$ cat config.mk
export PLATFORM = asap7
export DESIGN_NAME = accum_datapath
export DESIGN_NICKNAME = d
export VERILOG_FILES = /design/src/rtl/accum_datapath.sv
export SDC_FILE = /design/constraint.sdc
export NUM_CORES = 1
export LEC_CHECK = 0
export ABC_AREA = 1
export ABC_CLOCK_PERIOD_IN_PS = 475
export BUFFER_PORTS_ARGS = -buffer_cell BUFx2_ASAP7_75t_R
export CAP_MARGIN = 20
export CORE_MARGIN = 1
export CORE_UTILIZATION = 55
export CORNER = TC
export CTS_BUF_LIST = BUFx8_ASAP7_75t_R
export CTS_CLUSTER_DIAMETER = 40
export DETAILED_ROUTE_END_ITERATION = 6
export PLACE_DENSITY_LB_ADDON = 0.3
export SLEW_MARGIN = 10
export SYNTH_ARGS = -nofsm -noshare
export SYNTH_HDL_FRONTEND = slang
export SYNTH_SLANG_ARGS = --single-unit
$ cat constraint.sdc
# times in ps, capacitances in fF
create_clock -name clk -period 475 [get_ports clk]
set_input_delay 71.25 -clock clk [delete_from_list [all_inputs] [get_ports clk]]
set_output_delay 71.25 -clock clk [all_outputs]
set_load 0.5 [all_outputs]
$ cat src/rtl/accum_datapath.sv
// rtl/accum_datapath.sv - toggle-event calculator datapath with saturating accumulator and BCD display
module accum_datapath #(
    parameter int N_WIDTH   = 8,
    parameter int ACC_WIDTH = 10
) (
    input  logic                 clk,
    input  logic                 rst_n,
    input  logic                 store,
    input  logic                 update,
    input  logic                 show,
    input  logic                 reset,
    input  logic [N_WIDTH-1:0]   number,
    output logic [ACC_WIDTH-1:0] acc_out,
    output logic                 show_total,
    output logic                 overflow,
    output logic [15:0]          disp_bcd,
    output logic                 bcd_valid,
    output logic                 busy
);

    localparam int SR_W  = 16 + ACC_WIDTH;
    localparam int CNT_W = $clog2(ACC_WIDTH + 1);

    typedef enum logic [1:0] {
        IDLE = 2'd0,
        CONV = 2'd1,
        DONE = 2'd2
    } state_t;

    // previous toggle levels
    logic prev_store_q, prev_update_q, prev_show_q, prev_reset_q;

    // calculator state
    logic [ACC_WIDTH-1:0] acc_q, acc_d;
    logic                 overflow_q, overflow_d;
    logic                 show_total_q, show_total_d;

    // conversion engine state
    state_t               state_q, state_d;
    logic [SR_W-1:0]      sr_q, sr_d;
    logic [CNT_W-1:0]     cnt_q, cnt_d;
    logic [ACC_WIDTH-1:0] cvt_src_q, cvt_src_d;
    logic [15:0]          disp_bcd_q, disp_bcd_d;
    logic                 bcd_valid_q, bcd_valid_d;

    logic                 ev_store, ev_update, ev_show, ev_reset;
    logic [ACC_WIDTH:0]   sum;
    logic [ACC_WIDTH-1:0] disp_val;
    logic [SR_W-1:0]      sr_adj;
    logic [3:0]           nib;

    // a level change on any toggle line is one event
    always_comb begin
        ev_store  = store  ^ prev_store_q;
        ev_update = update ^ prev_update_q;
        ev_show   = show   ^ prev_show_q;
        ev_reset  = reset  ^ prev_reset_q;
    end

    // command execution: reset beats store, store beats update, show is independent
    always_comb begin
        acc_d        = acc_q;
        overflow_d   = overflow_q;
        show_total_d = show_total_q;
        sum          = {1'b0, acc_q} + (ACC_WIDTH + 1)'(number);
        if (ev_reset) begin
            acc_d        = '0;
            overflow_d   = 1'b0;
            show_total_d = 1'b0;
        end else begin
            if (ev_store) begin
                acc_d      = ACC_WIDTH'(number);
                overflow_d = 1'b0;
            end else if (ev_update) begin
                if (sum[ACC_WIDTH]) begin
                    acc_d      = '1;
                    overflow_d = 1'b1;
                end else begin
                    acc_d = sum[ACC_WIDTH-1:0];
                end
            end
            if (ev_show) begin
                show_total_d = ~show_total_q;
            end
        end
    end

    // value that the display should currently show
    always_comb begin
        disp_val = show_total_q ? acc_q : ACC_WIDTH'(number);
    end

    // double-dabble conversion FSM: start, ACC_WIDTH shift steps, publish
    always_comb begin
        state_d     = state_q;
        sr_d        = sr_q;
        cnt_d       = cnt_q;
        cvt_src_d   = cvt_src_q;
        disp_bcd_d  = disp_bcd_q;
        bcd_valid_d = bcd_valid_q;
        sr_adj      = sr_q;
        nib         = '0;
        case (state_q)
            IDLE: begin
                if ((disp_val != cvt_src_q) || !bcd_valid_q) begin
                    cvt_src_d   = disp_val;
                    sr_d        = {16'b0, disp_val};
                    cnt_d       = CNT_W'(ACC_WIDTH);
                    bcd_valid_d = 1'b0;
                    state_d     = CONV;
                end
            end
            CONV: begin
                for (int i = 0; i < 4; i++) begin
                    nib = sr_q[ACC_WIDTH + 4*i +: 4];
                    if (nib >= 4'd5) begin
                        sr_adj[ACC_WIDTH + 4*i +: 4] = nib + 4'd3;
                    end
                end
                sr_d  = {sr_adj[SR_W-2:0], 1'b0};
                cnt_d = cnt_q - 1'b1;
                if (cnt_d == '0) begin
                    state_d = DONE;
                end
            end
            DONE: begin
                disp_bcd_d  = sr_q[SR_W-1:ACC_WIDTH];
                bcd_valid_d = 1'b1;
                state_d     = IDLE;
            end
            default: begin
                state_d = IDLE;
            end
        endcase
    end

    // state registers; reset captures the toggle levels so release creates no events
    always_ff @(posedge clk) begin
        prev_store_q  <= store;
        prev_update_q <= update;
        prev_show_q   <= show;
        prev_reset_q  <= reset;
        if (!rst_n) begin
            acc_q        <= '0;
            overflow_q   <= 1'b0;
            show_total_q <= 1'b0;
            state_q      <= IDLE;
            sr_q         <= '0;
            cnt_q        <= '0;
            cvt_src_q    <= '0;
            disp_bcd_q   <= 16'h0000;
            bcd_valid_q  <= 1'b0;
        end else begin
            acc_q        <= acc_d;
            overflow_q   <= overflow_d;
            show_total_q <= show_total_d;
            state_q      <= state_d;
            sr_q         <= sr_d;
            cnt_q        <= cnt_d;
            cvt_src_q    <= cvt_src_d;
            disp_bcd_q   <= disp_bcd_d;
            bcd_valid_q  <= bcd_valid_d;
        end
    end

    assign acc_out    = acc_q;
    assign overflow   = overflow_q;
    assign show_total = show_total_q;
    assign disp_bcd   = disp_bcd_q;
    assign bcd_valid  = bcd_valid_q;
    assign busy       = (state_q != IDLE);

endmodule

$ cat asap7_excerpts/config.mk
# Excerpt of asap7/config.mk
# The design's config.mk overrides what is set with ?=.
export DONT_USE_CELLS          = *x1p*_ASAP7* *xp*_ASAP7*
export DONT_USE_CELLS          += SDF* ICG*
export PLACE_DENSITY ?= 0.60
export MIN_ROUTING_LAYER       ?= M2
export MIN_CLK_ROUTING_LAYER   ?= M4
export MAX_ROUTING_LAYER       ?= M7
$ cat asap7_excerpts/tech.lef
# Excerpt of asap7/lef/asap7_tech_1x_201209.lef
LAYER M2
  TYPE ROUTING ;
  DIRECTION HORIZONTAL ;
  WIDTH 0.018 ;
  PITCH 0.045 0.036 ;
END M2
LAYER M3
  TYPE ROUTING ;
  DIRECTION VERTICAL ;
  PITCH 0.036 ;
  WIDTH 0.018 ;
END M3
LAYER M4
  TYPE ROUTING ;
  DIRECTION HORIZONTAL ;
  PITCH 0.048 ;
  WIDTH 0.024 ;
END M4
LAYER M5
  TYPE ROUTING ;
  DIRECTION VERTICAL ;
  PITCH 0.048 ;
  WIDTH 0.024 ;
END M5
LAYER M6
  TYPE ROUTING ;
  DIRECTION HORIZONTAL ;
  PITCH 0.064 ;
  WIDTH 0.032 ;
END M6
LAYER M7
  TYPE ROUTING ;
  DIRECTION VERTICAL ;
  PITCH 0.064 ;
  WIDTH 0.032 ;
  TYPE ROUTING ;
  DIRECTION VERTICAL ;
END M7
# Excerpt of asap7/lef/asap7sc7p5t_28_R_1x_220121a.lef
SITE asap7sc7p5t
  CLASS CORE ;
  SIZE 0.054 BY 0.270 ;
END asap7sc7p5t
$ cat asap7_excerpts/setRC.tcl
# Excerpt of asap7/setRC.tcl
# kohm/um and fF/um, for estimates until the routed wires are extracted.
set_layer_rc -layer M2 -resistance 4.62311E-02 -capacitance 1.84542E-01
set_layer_rc -layer M3 -resistance 3.63251E-02 -capacitance 1.53955E-01
set_layer_rc -layer M4 -resistance 2.03083E-02 -capacitance 1.89434E-01
set_layer_rc -layer M5 -resistance 1.93005E-02 -capacitance 1.71593E-01
set_layer_rc -layer M6 -resistance 1.18619E-02 -capacitance 1.76146E-01
set_layer_rc -layer M7 -resistance 1.25311E-02 -capacitance 1.47030E-01
set_wire_rc -signal -resistance 3.23151E-02 -capacitance 1.73323E-01
set_wire_rc -clock -resistance 5.13971E-02 -capacitance 1.44549E-01
$ cat asap7_excerpts/cells.lib
/* Parts of the Liberty data used for synthesis and timing (excerpt, values as in the source). It
   holds, for a selection of cell families, the type with the most total area after synthesis. It
   also covers part of the worst setup path after layout. Some of that path's arcs have their delay
   table, with only the index points near the path's slews and loads. Of an arc's conditions, only
   those that set its delay on the path are kept. Further tables are examples, with their first few
   index points only. Units and nominal conditions, the same in each file, are given once. Other
   cells, attributes and tables are omitted. */
/* asap7/lib/NLDM/asap7sc7p5t_AO_RVT_TT_nldm_211120.lib.gz */
library (asap7sc7p5t_AO_RVT_TT_nldm_211120) {
  delay_model : table_lookup;
  capacitive_load_unit (1,ff);
  leakage_power_unit : "1pW";
  time_unit : "1ps";
  voltage_unit : "1V";
  nom_temperature : 25;
  nom_voltage : 0.7;
  operating_conditions (PVT_0P7V_25C) {
    process : 1;
    temperature : 25;
    voltage : 0.7;
  }
  lu_table_template (delay_template_7x7_x1) {
    variable_1 : input_net_transition;
    variable_2 : total_output_net_capacitance;
  }
  cell (AOI21x1_ASAP7_75t_R) {
    area : 0.11664;
    leakage_power () {
      value : 126.959;
    }
    pin (Y) {
      direction : output;
      function : "(!A1 * !B) + (!A2 * !B)";
      max_capacitance : 23.04;
      timing () {
        related_pin : "A1";
        timing_sense : negative_unate;
        timing_type : combinational;
        cell_rise (delay_template_7x7_x1) {
          index_1 ("10, 20, 40");
          index_2 ("0.36, 0.72");
          values ( \
            "9.4793, 11.0027", \
            "11.3523, 13.1862", \
            "14.0244, 16.2676" \
          );
        }
      }
    }
    pin (A1) {
      direction : input;
      capacitance : 1.11252;
      rise_capacitance : 1.09883;
      fall_capacitance : 1.11252;
    }
    pin (A2) {
      direction : input;
      capacitance : 0.963289;
      rise_capacitance : 0.963289;
      fall_capacitance : 0.962465;
    }
    pin (B) {
      direction : input;
      capacitance : 1.13437;
      rise_capacitance : 1.13437;
      fall_capacitance : 1.1324;
    }
  }
}
/* asap7/lib/NLDM/asap7sc7p5t_INVBUF_RVT_TT_nldm_220122.lib.gz */
library (asap7sc7p5t_INVBUF_RVT_TT_nldm_211120) {
  lu_table_template (delay_template_7x7_x1) {
    variable_1 : input_net_transition;
    variable_2 : total_output_net_capacitance;
  }
  cell (BUFx3_ASAP7_75t_R) {
    area : 0.08748;
    pin (Y) {
      direction : output;
      function : "A";
      max_capacitance : 92.16;
      timing () {
        related_pin : "A";
        timing_sense : positive_unate;
        timing_type : combinational;
        cell_rise (delay_template_7x7_x1) {
          index_1 ("80, 160, 320");
          index_2 ("5.76, 11.52");
          values ( \
            "39.5581, 47.4627", \
            "49.3642, 57.2867", \
            "62.0785, 70.2437" \
          );
        }
      }
    }
    pin (A) {
      direction : input;
      capacitance : 0.62959;
      rise_capacitance : 0.62959;
      fall_capacitance : 0.629566;
    }
  }
}
/* asap7/lib/NLDM/asap7sc7p5t_OA_RVT_TT_nldm_211120.lib.gz */
library (asap7sc7p5t_OA_RVT_TT_nldm_211120) {
  lu_table_template (delay_template_7x7_x1) {
    variable_1 : input_net_transition;
    variable_2 : total_output_net_capacitance;
  }
  cell (OAI21x1_ASAP7_75t_R) {
    area : 0.11664;
    pin (Y) {
      direction : output;
      function : "(!A1 * !A2) + (!B)";
      max_capacitance : 46.08;
      timing () {
        related_pin : "B";
        timing_sense : negative_unate;
        timing_type : combinational;
        when : "(!A1 * A2)";
        cell_fall (delay_template_7x7_x1) {
          index_1 ("20, 40");
          index_2 ("2.88, 5.76");
          values ( \
            "19.373, 27.5656", \
            "25.0625, 34.3845" \
          );
        }
      }
    }
    pin (A1) {
      direction : input;
      capacitance : 1.1124;
      rise_capacitance : 1.1124;
      fall_capacitance : 1.09705;
    }
    pin (A2) {
      direction : input;
      capacitance : 0.952497;
      rise_capacitance : 0.952497;
      fall_capacitance : 0.952422;
    }
    pin (B) {
      direction : input;
      capacitance : 1.25069;
      rise_capacitance : 1.24855;
      fall_capacitance : 1.25069;
    }
  }
}
/* asap7/lib/NLDM/asap7sc7p5t_SEQ_RVT_TT_nldm_220123.lib */
library (asap7sc7p5t_SEQ_RVT_TT_nldm_220123) {
  lu_table_template (delay_template_7x7) {
    variable_1 : input_net_transition;
    variable_2 : total_output_net_capacitance;
  }
  power_lut_template (passive_power_template_7x1) {
    variable_1 : input_transition_time;
  }
  cell (DFFHQNx1_ASAP7_75t_R) {
    area : 0.2916;
    leakage_power () {
      value : 229.737;
    }
    pin (QN) {
      direction : output;
      function : "IQN";
      max_capacitance : 46.08;
      timing () {
        related_pin : "CLK";
        timing_sense : non_unate;
        timing_type : rising_edge;
        cell_fall (delay_template_7x7) {
          index_1 ("10, 20");
          index_2 ("5.76, 11.52");
          values ( \
            "73.1098, 93.7363", \
            "76.3841, 97.0178" \
          );
        }
      }
    }
    pin (CLK) {
      direction : input;
      capacitance : 0.474736;
      rise_capacitance : 0.474467;
      fall_capacitance : 0.474736;
      internal_power () {
        when : "(!D * !QN)";
        fall_power (passive_power_template_7x1) {
          index_1 ("5, 10");
          values ( \
            "0.573837, 0.570405" \
          );
        }
      }
    }
    pin (D) {
      direction : input;
      capacitance : 0.558822;
      rise_capacitance : 0.558822;
      fall_capacitance : 0.555706;
    }
    ff (IQN,IQNN) {
      clocked_on : "CLK";
      next_state : "!D";
    }
  }
}
/* asap7/lib/NLDM/asap7sc7p5t_SIMPLE_RVT_TT_nldm_211120.lib.gz */
library (asap7sc7p5t_SIMPLE_RVT_TT_nldm_211120) {
  lu_table_template (delay_template_7x7_x1) {
    variable_1 : input_net_transition;
    variable_2 : total_output_net_capacitance;
  }
  power_lut_template (power_template_7x7_x1) {
    variable_1 : input_transition_time;
    variable_2 : total_output_net_capacitance;
  }
  cell (NAND2x1_ASAP7_75t_R) {
    area : 0.08748;
    leakage_power () {
      value : 91.2355;
    }
    pin (Y) {
      direction : output;
      function : "(!A) + (!B)";
      max_capacitance : 46.08;
      timing () {
        related_pin : "B";
        timing_sense : negative_unate;
        timing_type : combinational;
        cell_rise (delay_template_7x7_x1) {
          index_1 ("20, 40");
          index_2 ("0.72, 1.44");
          values ( \
            "13.3084, 16.7799", \
            "17.7759, 22.5123" \
          );
        }
      }
      internal_power () {
        related_pin : "B";
        rise_power (power_template_7x7_x1) {
          index_1 ("5, 10, 20");
          index_2 ("0.72, 1.44");
          values ( \
            "0.193895, 0.201608", \
            "0.186267, 0.19231", \
            "0.178721, 0.183319" \
          );
        }
      }
    }
    pin (A) {
      direction : input;
      capacitance : 0.990183;
      rise_capacitance : 0.990183;
      fall_capacitance : 0.953971;
    }
    pin (B) {
      direction : input;
      capacitance : 0.990331;
      rise_capacitance : 0.988843;
      fall_capacitance : 0.990331;
    }
  }
  cell (NAND2x2_ASAP7_75t_R) {
    area : 0.1458;
    pin (Y) {
      direction : output;
      function : "(!A) + (!B)";
      max_capacitance : 92.16;
      timing () {
        related_pin : "B";
        timing_sense : negative_unate;
        timing_type : combinational;
        cell_rise (delay_template_7x7_x1) {
          index_1 ("20, 40");
          index_2 ("1.44, 2.88");
          values ( \
            "13.4508, 16.9193", \
            "17.9853, 22.6464" \
          );
        }
      }
    }
    pin (A) {
      direction : input;
      capacitance : 1.92205;
      rise_capacitance : 1.92205;
      fall_capacitance : 1.84754;
    }
    pin (B) {
      direction : input;
      capacitance : 2.03952;
      rise_capacitance : 2.03814;
      fall_capacitance : 2.03952;
    }
  }
  cell (NOR2x2_ASAP7_75t_R) {
    area : 0.1458;
    pin (Y) {
      direction : output;
      function : "(!A * !B)";
      max_capacitance : 92.16;
      timing () {
        related_pin : "A";
        timing_sense : negative_unate;
        timing_type : combinational;
        cell_fall (delay_template_7x7_x1) {
          index_1 ("10, 20");
          index_2 ("2.88, 5.76");
          values ( \
            "12.9059, 17.7242", \
            "16.426, 21.2654" \
          );
        }
      }
    }
    pin (A) {
      direction : input;
      capacitance : 1.93079;
      rise_capacitance : 1.86264;
      fall_capacitance : 1.93079;
    }
    pin (B) {
      direction : input;
      capacitance : 2.05083;
      rise_capacitance : 2.05083;
      fall_capacitance : 2.04352;
    }
  }
}
---- Cells and area after synthesis, for the excerpt's cell types ----
cells by type
  cell type         number  area of all instances (um^2)
  DFFHQNx1          75      21.870
  NAND2x1           84      7.348
  AOI21x1           49      5.715
  OAI21x1           49      5.715
  NOR2x2            5       0.729
  NAND2x2           4       0.583
  other types (26)  331     30.181
  all cells         597     72.142

---- Cell delays on the worst setup path of the routed design ----
Extracted parasitics: loads include the wires, and delays are computed at the effective capacitance, not at the whole load.
start of the path
  kind .................................... reg-to-reg
  clock arrival at the launching flip-flop .. 54.6 ps
arc by arc
  cell type  pins     edge in and out  input wire delay (ps)  input slew (ps)  fanout  output load (fF)  arc delay (ps)  arrival at the output (ps)
  DFFHQNx1   CLK->QN  rise->fall       0.0                    16.6             7       8.43              84.6            139.3
  BUFx6f     A->Y     fall->fall       0.3                    73.2             21      23.52             44.3            183.9
  NOR2x2     B->Y     fall->rise       8.5                    44.5             3       3.68              23.2            215.5
  NAND2x1    B->Y     rise->fall       0.3                    29.5             2       2.42              18.5            234.3
  NAND2x1    B->Y     fall->rise       0.2                    23.0             1       1.01              15.4            249.8
  NOR2x1     A->Y     rise->fall       0.1                    18.9             1       3.21              21.6            271.5
  NAND2x2    B->Y     fall->rise       0.9                    29.1             1       1.93              16.8            289.3
  NOR2x2     A->Y     rise->fall       0.1                    17.7             3       3.17              16.0            305.4
  AOI21x1    A2->Y    fall->rise       0.2                    19.4             8       8.95              45.3            351.0
  BUFx3      A->Y     rise->rise       0.3                    86.6             6       7.27              41.8            393.1
  OAI21x1    B->Y     rise->fall       0.7                    28.3             2       3.36              23.0            416.9
  AOI21x1    A1->Y    fall->rise       0.7                    29.6             1       0.67              14.4            431.9
end of the path
  arrival ................................. 432.0 ps
  data required time ...................... 514.1 ps
  path slack .............................. 82.1 ps

==> impl_metrics.ini <==
[route]
drt-m2-wl_um = 504
via_count = 4867
wl_m3_um = 595
dr_wl_m4_um = 86
wl_per_cell_um = 1.688
routed_via_density = 6.713
drtPass1Iterations = 3
wl_mm = 1.224
drcViolationCount = 0
antenna_left = 0
initialDrtViolationCount = 113

[timing]
maxClockFrequency_mhz = 2545
finalClockSkew_ps = 3.495
min_period_ps = 392.9
worst_slew_pin_slew_ps = 136.7
fin_crit_sh = 0.8271
hold_viol = 0
rsz0062_at_grt = no
slew_violations = 0
finalSetupViolations = 0
setup-tns-final_ps = 0
slew_headroom = 0.5727

[outcome]
outcome = complete, no violations

[yosys]
synth.top_cell.area_share = 0.3032
ys_types = 32
syn-num-nets = 612
synth_flop_cell = DFFHQNx1
synth_common_cells = INVx1 (89), NAND2x1 (84), DFFHQNx1 (75)
yosys_register_bits = 75
syn_area_per_cell_um2 = 0.1208
yosys.area.top_type = DFFHQNx1
synthArstFlopShare = 0
yosysWarnings = 1
synth_most_common_cell = INVx1
synthCells = 597
netlist_area_um2 = 72.14
netlist_top_cells_area = DFFHQNx1 (30%), NAND2x1 (10%), AOI21x1 (7.9%)
seq_area_frac_synth = 0.3032

[layout]
layout-area-overhead-vs-synth_pct = 8.751
finalNetCount = 651
final_area_um2 = 78.46
n_antenna_cell = 0
fillers = 717
instances_no_fill = 725
drive_gt1_frac = 0.2356

[floorplanning]
die_width_um = 13.45
core-area_um2 = 129.2
rows = 42
start_util = 0.5583
die_h_um = 13.45
die-area_um2 = 181.0
ios = 44

[placement]
port_buffers = 43
dpl.hpwl_um = 932.5
placed_cell_area_um2 = 76.02
gp_congestion = 0.5541
dp_cells = 709

[global_route]
grt_pass1_vias = 4611
grt_start_max_net_pins = 32
grt_pass1_wl_mm = 2.052
grt_overflow = 0
grt.total_usage = 0.08693

[worst_setup_path]
worst_path_max_delay_cell = DFFHQNx1
startpoint_type = register
crit_required_ps = 514
crit_path_max_fanout = 21
end_kind = register
cp_cell_sequence = BUFx6f -> NOR2x2 -> NAND2x1 -> NAND2x1 -> NOR2x1 -> NAND2x2 -> NOR2x2 -> AOI21x1 -> BUFx3 -> OAI21x1 -> AOI21x1
ff2ff_path_depth = 11
worstPathArrival_ps = 432
critical_path_class = register to register
critPathMaxStageDelay_ps = 85

[clock_network]
htreeDepth = 3
clkLatencyLatePin_ps = 55
ctsResizeCount = 0
postCtsSetupBuffers = 0
clockBufferDepth = 2
cts_tree = built
cts_hold_buf = 0
clkSlewWorstSetupHoldPaths_ps = 17
cts_root_buf = BUFx8
cts_buffers = 9
clock_sinks = 75

[pwr]
max-vdd-ir-drop_mv = 2.150
power_density_nw_per_um2 = 6048
p_leak_nw = 66.22
p_total_mw = 0.4745

[hold_path]
worst_hold_path_type = input pin to register
hold_depth = 1

[flow_run]
maxCapViolations = 0
-- final cells by class --
class | count | area [um^2] | area share
Tap cell | 84 | 2.449 | 0.03122
Clock buffer | 9 | 1.575 | 0.02007
Sequential cell | 75 | 21.87 | 0.2788
Timing Repair Buffer | 53 | 4.068 | 0.05185
Clock inverter | 7 | 0.8602 | 0.01096
Inverter | 97 | 4.403 | 0.05612
Multi-Input combinational cell | 400 | 43.23 | 0.5510
-- sequential cells by signal, indices dropped and copies added, names as in the netlist, 2 cells and up --
name / flops
sr_q: 26
disp_bcd: 16
acc_out: 10
cvt_src_q: 10
cnt_q: 4
state_q: 2
-- path summary, 6_finish.rpt --
path | start | endpoint | slack (ps)
min reg2reg | overflow | overflow | 54
min | show | prev_show_q | 20
max | show_total | sr_q[0] | 82
max reg2reg | show_total | sr_q[0] | 82
-- kinds of logic after synthesis --
logic type / after synthesis / synth area share
xor gates and xnor gates: 17 / 0.03779
DFF: 75 / 0.3032
and+or+nand+nor: 219 / 0.2979
adders and majority gates: 2 / 0.004648
AOI/OAI and AO/OA: 162 / 0.2589
buffers and inverters: 122 / 0.09762
-- where the power goes --
part | total [mW] | switching (mW) | internal, mW
Sequential | 0.207 | 0.00860 | 0.199
Clock | 0.151 | 0.0784 | 0.0725
Combinational | 0.116 | 0.0721 | 0.0442
-- worst max-delay path: cells and delay by family, from the launching register on --
kind | cells | cell delay [ps]
AOI/OAI and AO/OA | 3 | 83
buffers and inverters | 2 | 86
DFF | 1 | 85
and+or+nand+nor | 6 | 112
-- metrics by stage --
stage	setup WS, ps	hold slack, ps	utilization
after CTS	87.33	18.63	0.6072
after global placement	98.16	53.02	0.5884
after floorplan	172.3	51.34	-
final	82.14	19.65	0.6072
after global routing	68.16	17.05	0.6072
after detailed placement	87.74	54.46	0.5884
-- cells in the final DEF (no fill, tap or decap), drive strengths merged, types with 17 or more instances in the layout --
master | synthesis | final
DFFHQN | 75 | 75
AOI21 | 49 | 49
BUF | 25 | 62
NAND3 | 22 | 22
AND2 | 19 | 19
INV | 97 | 103
AO21 | 21 | 21
NAND2 | 88 | 88
OA211 | 17 | 17
OAI21 | 49 | 49
NOR2 | 64 | 64
-- per-layer routing --
layer  GRT usage  vias to the layer above  share of wire
M1             -                     1995              -
M2        0.2050                     2623           0.41
M3        0.1696                      206           0.49
M4       0.01997                       43          0.070
M5       0.02947                        0          0.031
M6             0                        0              0
M7             0                        -              0
Note: power is estimated with default switching activity, not from simulation.
